==> config.mk <==
export PLATFORM = ihp-sg13g2
export DESIGN_NAME = tx_arbiter
export DESIGN_NICKNAME = d
export VERILOG_FILES = /design/src/rtl/tx_arbiter.sv
export SDC_FILE = /design/constraint.sdc
export NUM_CORES = 1
export LEC_CHECK = 0
export BUFFER_PORTS_ARGS = -buffer_cell sg13g2_buf_2
export CORE_ASPECT_RATIO = 1.1
export CORE_UTILIZATION = 30
export DETAILED_ROUTE_END_ITERATION = 12
export GPL_TIMING_DRIVEN = 0
export PLACE_DENSITY = 0.49
export SYNTH_ARGS = -nofsm -noshare
export SYNTH_HDL_FRONTEND = slang
export SYNTH_SLANG_ARGS = --single-unit
==> constraint.sdc <==
create_clock -name i_clk -period 3.7 [get_ports i_clk]
set_input_delay 0.74 -clock i_clk [delete_from_list [all_inputs] [get_ports i_clk]]
set_output_delay 0.74 -clock i_clk [all_outputs]
set_load 0.1 [all_outputs]
==> src/rtl/tx_arbiter.sv <==
// Round-robin arbiter that shares one 8N1 UART transmitter among N byte sources.
// Supports a per-source message lock with an idle timeout, so a stalled source cannot hold the line.
module tx_arbiter #(
    parameter int N        = 4,
    parameter int LOCK_TMO = 23400,
    parameter int TMO_W    = 16
) (
    input  logic           i_clk,
    input  logic           i_rst,
    input  logic [N-1:0]   i_valid,
    input  logic [8*N-1:0] i_data,
    input  logic [N-1:0]   i_last,
    output logic [N-1:0]   o_ready,
    output logic [7:0]     o_tx_data,
    output logic           o_tx_we,
    input  logic           i_tx_busy,
    output logic [N-1:0]   o_grant,
    output logic           o_active,
    output logic           o_lock_tmo
);
    localparam int IDX_W = (N > 1) ? $clog2(N) : 1;

    typedef enum logic [1:0] {
        ARB,
        LOAD,
        WAIT_BUSY,
        WAIT_DONE
    } state_t;

    state_t           state_q, state_d;
    logic [IDX_W-1:0] ptr_q, ptr_d;
    logic             lock_q, lock_d;
    logic [TMO_W-1:0] tmo_q, tmo_d;
    logic [N-1:0]     ready_q, ready_d;
    logic [N-1:0]     grant_q, grant_d;
    logic [7:0]       data_q, data_d;
    logic             we_q, we_d;
    logic             active_q, active_d;
    logic             lock_tmo_q, lock_tmo_d;

    logic             pick_vld;
    logic [IDX_W-1:0] pick_idx;
    logic [IDX_W-1:0] cand;
    logic             take;
    logic [IDX_W-1:0] take_idx;

    // Search starts one past the last served lane, so the last winner has lowest priority.
    always_comb begin
        pick_vld = 1'b0;
        pick_idx = '0;
        cand     = '0;
        for (int i = 1; i <= N; i++) begin
            cand = IDX_W'((int'(ptr_q) + i) % N);
            if (!pick_vld && i_valid[cand]) begin
                pick_vld = 1'b1;
                pick_idx = cand;
            end
        end
    end

    // NOTE: every signal gets a default before the case, so no path leaves one unassigned (no latches).
    always_comb begin
        state_d    = state_q;
        ptr_d      = ptr_q;
        lock_d     = lock_q;
        tmo_d      = tmo_q;
        ready_d    = '0;
        grant_d    = grant_q;
        data_d     = data_q;
        we_d       = 1'b0;
        lock_tmo_d = 1'b0;
        take       = 1'b0;
        take_idx   = pick_idx;

        case (state_q)
            ARB: begin
                if (lock_q) begin
                    // While locked only the owner (held in ptr_q) is eligible.
                    if (i_valid[ptr_q]) begin
                        take     = 1'b1;
                        take_idx = ptr_q;
                    end else if (tmo_q == TMO_W'(LOCK_TMO - 1)) begin
                        lock_d     = 1'b0;
                        lock_tmo_d = 1'b1;
                        tmo_d      = '0;
                        grant_d    = '0;
                    end else begin
                        tmo_d = tmo_q + 1'b1;
                    end
                end else if (pick_vld) begin
                    take = 1'b1;
                end else begin
                    grant_d = '0;
                end

                if (take) begin
                    ready_d[take_idx] = 1'b1;
                    grant_d           = '0;
                    grant_d[take_idx] = 1'b1;
                    data_d            = i_data[{take_idx, 3'b000} +: 8];
                    ptr_d             = take_idx;
                    lock_d            = ~i_last[take_idx];
                    tmo_d             = '0;
                    state_d           = LOAD;
                end
            end
            // The accept pulse is visible during LOAD; the write strobe follows one cycle later.
            LOAD: begin
                we_d    = 1'b1;
                state_d = WAIT_BUSY;
            end
            WAIT_BUSY: begin
                if (i_tx_busy) state_d = WAIT_DONE;
            end
            WAIT_DONE: begin
                if (!i_tx_busy) state_d = ARB;
            end
            default: state_d = ARB;
        endcase

        active_d = (state_d != ARB);
    end

    // NOTE: state registers use non-blocking assignments; the reset is synchronous to i_clk.
    always_ff @(posedge i_clk) begin
        if (i_rst) begin
            state_q    <= ARB;
            ptr_q      <= IDX_W'(N - 1);
            lock_q     <= 1'b0;
            tmo_q      <= '0;
            ready_q    <= '0;
            grant_q    <= '0;
            data_q     <= 8'h00;
            we_q       <= 1'b0;
            active_q   <= 1'b0;
            lock_tmo_q <= 1'b0;
        end else begin
            state_q    <= state_d;
            ptr_q      <= ptr_d;
            lock_q     <= lock_d;
            tmo_q      <= tmo_d;
            ready_q    <= ready_d;
            grant_q    <= grant_d;
            data_q     <= data_d;
            we_q       <= we_d;
            active_q   <= active_d;
            lock_tmo_q <= lock_tmo_d;
        end
    end

    assign o_ready    = ready_q;
    assign o_grant    = grant_q;
    assign o_tx_data  = data_q;
    assign o_tx_we    = we_q;
    assign o_active   = active_q;
    assign o_lock_tmo = lock_tmo_q;

endmodule

### Yosys cells after proc, flatten, opt, wreduce, memory -nomap -nowiden

Cells that the tools add are included.

* flip-flop bits (word level): 40
* input port bits: 43
* word-level logic and storage cells: 98
* output and inout bits: 19

* bitwise gates (word level): 4
* reductions and logical operators: 15
* $lt $le $gt $ge: 7
* eq/ne operators: 8
* shifts and indexed selects: 1
* muxes and demuxes: 48
* add/sub/neg operators: 5

Operator list (count)
* two-way mux 16 bit: 4
* indexed part select 32 x 6 -> 8 bit: 1
* two-way mux 1 bit: 21
* two-way mux 2 bit: 10
* two-way mux 4 bit: 5
* less-than comparator 2 x 3 -> 1 bit (second input constant): 6
* adder 16 x 1 -> 16 bit (second input constant): 1
* == test 16 x 15 -> 1 bit (second input constant): 1
* binary-select mux 1 bit (select 2 bit): 6
* case mux 2 bit (4 select lines): 1
* inequality test 3 x 2 -> 1 bit (second input constant): 2
* adder 2 x 1 -> 2 bit (second input constant): 2
* adder 2 bit (second input constant): 2
* == test 2 bit (second input constant): 2
* logical AND 1 bit: 4
* inverter 1 bit: 4
* AND reduction 4 bit: 1
* nonzero test 2 bit: 2
* OR reduction 4 bit: 1
* logical NOT 1 bit: 3
* inequality test 3 x 1 -> 1 bit (second input constant): 1
* AND reduction 3 bit: 1
* OR reduction 3 bit: 1
* demux 1 bit (select 2 bit): 1
* other kinds (5): 5

### Logic depth before layout (Yosys ltp)

* depth after elaboration: 21
* depth in mapped cells: 10
* gate-level depth less buffers: 7

### Least setup slack after synthesis

No wires, ideal clock.

* kind: input -> register
* start: in i_valid[3]
* end: reg data_q[6] (netlist: o_tx_data[6])
* buffers on the path: 3
* setup time: 122 ps
* data arrival time: 1857 ps
* setup slack: 1722 ps
* stages on the path: 10
* data required time: 3578 ps
* path through: buf_4 mux2_1 or4_1 nand3b_1 a221oi_1 buf_4 buf_8 mux2_1 a22oi_1 nand2_1

* word-level cells in the longest chain between the ends: 16

RTL lines
* from (decl): RTL line 10 `input logic [N-1:0] i_valid,`
* binary-select mux 1 bit (select 2 bit): RTL line 54 `if (!pick_vld && i_valid[cand]) begin`
* two-way mux 1 bit (implied by the code): RTL line 54
* two-way mux 1 bit: RTL line 54
* logical NOT 1 bit: RTL line 54
* logical AND 1 bit: RTL line 54
* two-way mux 1 bit: RTL line 54
* logical NOT 1 bit: RTL line 54
* logical AND 1 bit: RTL line 54
* two-way mux 1 bit: RTL line 54
* logical NOT 1 bit: RTL line 54
* logical AND 1 bit: RTL line 54
* two-way mux 2 bit / two-way mux 1 bit (equally long branches): RTL line 54
* two-way mux 2 bit / two-way mux 1 bit (equally long branches): RTL line 79, 90
* two-way mux 2 bit / two-way mux 1 bit (equally long branches): RTL line 77 `if (lock_q) begin`
* two-way mux 2 bit / two-way mux 1 bit (equally long branches): RTL line 75 `case (state_q)`
* indexed part select 32 x 6 -> 8 bit / AND reduction 2 bit (equally long branches)
* to (signal assigned): RTL line 144 `data_q <= data_d;`
* to (decl): RTL line 36 `logic [7:0] data_q, data_d;`

Several ways; a longest one is shown, not always the timed one. The select of a mux whose other input is x is not followed.
A chain may end at the register's enable or synchronous reset.

### Final worst setup path

* start: in i_valid[3]
* end: reg data_q[7] (netlist: o_tx_data[7])

The elaborated chain is that of the path after synthesis.

==> qor.yml <==
hold_ws_ns: 0.2825
setup_ws_ns: 1.370
area_delta_synth_final_pct: 24.80
wl_per_cell_um: 23.00
dp_slack_ns: 1.108
ys.flop_type: "dfrbpq_1"
p_leak_nw: 527.8
clockBufferDepth: 2
cts_hold_buf: 0
die_w_um: 147.5
top_usage_layer: "Metal2"
core_region_area_sq_um: 13530
drc: 0
yosysWarnings: 1
peakVddDrop_v: 0.002417
ys_types: 33
layout.nets: 417
synth_top_area_frac: 0.4692
fillers: 923
ys_seq_area_frac: 0.4692
path_max_fanout: 8
period_needed_ns: 2.330
postCtsSetupRepairBufs: 0
fin_setup_tns_ns: 0
die_h_um: 158.8
clock_skew_ns: 0.004209
ios: 62
row_count: 32
power_density_nw_per_um2: 306.9
avgSynthCellArea_sq_um: 16.51
setup_violations: 0
maxSlewHeadroom: 0.8866
crit_required_ns: 3.81
die_area_sq_um: 23420
syn_area_sq_um: 4177
port_buffers: 59
yosysMostFrequentCell: "dfrbpq_1"
cts_inserted_buffers: 9
cts_tree: "done"
drv_cap: 0
synth_common_cells: "dfrbpq_1, nand2_1, inv_1"
first_pass_iters: 4
hold_path.class: "reg -> reg"
grt_pass1_wl_um: 13840
ant_nets: 0
metal2_usage: 0.1339
cts_max_level: 3
synthCells: 253
start_util: 0.3087
setup.worst_path.start_class: "input pin"
crit_type: "in -> reg"
drv_fanout: 0
yosys.area.top_type: "dfrbpq_1"
grt_max_degree: 9
fin_cells: 372
grt_use_metal4: 0
hold_viol: 0
drtIter0Drc: 91
hpwl_um: 6952
antenna_found_initial: 0
track_usage: 0.05252
dp.cells: 363
metal3_usage: 0.08157
cts_root_buf: "buf_4"
synth_area_leaders: "dfrbpq_1, mux2_1, nand2_1"
antenna_cells: 0
ys_ff_latch: 40
cp-end-kind: "flip-flop"
worst_pin_slew_ns: 0.2844
grt.overflow.total: 0
cts-resized-gates: 0
wl_um: 8555
clock-sinks: 40
vias_per_cell: 5.406
clock_latency_ns: 0.23
grt_pass1_vias: 2193
final_max_slew_viol_count: 0
status: "completed"
path_clk_slew_ns: 0.04
vias: 2011
rsz0062_at_grt: "no"
max_freq_ghz: 0.4292
worst_ep_arrival_time_ns: 2.44
n_tap_cell: 0
gp_congestion: 0.5489
drive_gt1_frac: 0.2151
fin_crit_sh: 0.6297
cell usage in the layout, fill, tap and decap left out:
master and instances:
nand3_1 6, and4_1 2, nor4_1 6, nand2b_1 6, a21oi_1 13, and3_1 3
nand2_1 30, a21oi_2 1, dfrbpq_1 40, tiehi 40, buf_4 11, nor3_2 1
mux2_1 20, a221oi_1 5, a21o_1 2, mux4_1 1, xor2_1 8, nand3b_1 2
buf_8 3, or4_1 1, a22oi_1 12, inv_1 21, or3_1 1, nor3_1 6
buf_1 14, or2_1 2, xnor2_1 4, nor2_1 19, and2_1 8, buf_2 64
nor2b_1 5, o21ai_1 11, nand4_1 4
sequential cells by signal, indices dropped and copies added, names as in the netlist:
name,flops
tmo_q,16
o_active,1
o_tx_data,8
state_q,2
o_grant,4
ptr_q,2
o_ready,4
o_lock_tmo,1
o_tx_we,1
lock_q,1
cell type report:
class                   count  area (sq um)  area share
plain buffers              12         159.7     0.03063
clock buffers               9         130.6     0.02506
inverters                  21         114.3     0.02193
multi-input cells         179          1936      0.3714
flip-flops and latches     40          1960      0.3759
tie cells                  40         290.3     0.05569
repair buffers             71         622.3      0.1194
through the flow:
step | instance area (sq um) | total power, mW | util
final | 5213 | 1.600 | 0.3853
after global routing | 5213 | 1.687 | 0.3853
after CTS | 5213 | 1.619 | 0.3853
after detailed placement | 5082 | 1.429 | 0.3757
after global placement | 4995 | 1.407 | 0.3692
after floorplan | 4460 | 1.265 | -
logic make-up (layout without fill, tap and decap cells):
| group | count (synthesis) | count (layout) | synth area share |
|---|---|---|---|
| other cells | 1 | 40 | 0.001738 |
| flops | 40 | 40 | 0.4692 |
| compound gates | 44 | 44 | 0.1102 |
| xor+xnor | 12 | 12 | 0.04171 |
| simple gates | 102 | 102 | 0.2155 |
| buf+inv | 33 | 113 | 0.06560 |
| mux | 21 | 21 | 0.09601 |
where the power goes:
part           switching, mW  total (mW)  internal (mW)
combinational          0.442       0.698          0.256
sequential            0.0225       0.716          0.694
clock                 0.0962       0.186         0.0891
total                  0.561        1.60           1.04
critical path: stages:
cell and delay, ns:
buf_4 0.07, buf_1 0.16, mux2_1 0.14, or4_1 0.09, nand3b_1 0.20, a221oi_1 0.20, buf_4 0.17, buf_8 0.09
buf_1 0.21, mux2_1 0.21, a22oi_1 0.09, nand2_1 0.06
metal layers:
metal | up-vias | part of all wire | wire length (um)
Metal2 | 874 | 0.56 | 4772
Metal5 | - | 0.00047 | 4
Metal3 | 22 | 0.43 | 3720
Metal4 | 2 | 0.0067 | 57
Metal1 | 1113 | - | -
final timing paths:
kind	start	end	slack, ns	cells after the start
worst min-delay path	o_tx_data[0]	o_tx_data[0]	0.28	2
worst max register to register	ptr_q[0]	o_tx_data[7]	1.67	12
worst min register to register	o_tx_data[0]	o_tx_data[0]	0.28	2
worst max-delay path	i_valid[3]	o_tx_data[7]	1.37	12
(Power assumes the default switching activity.)
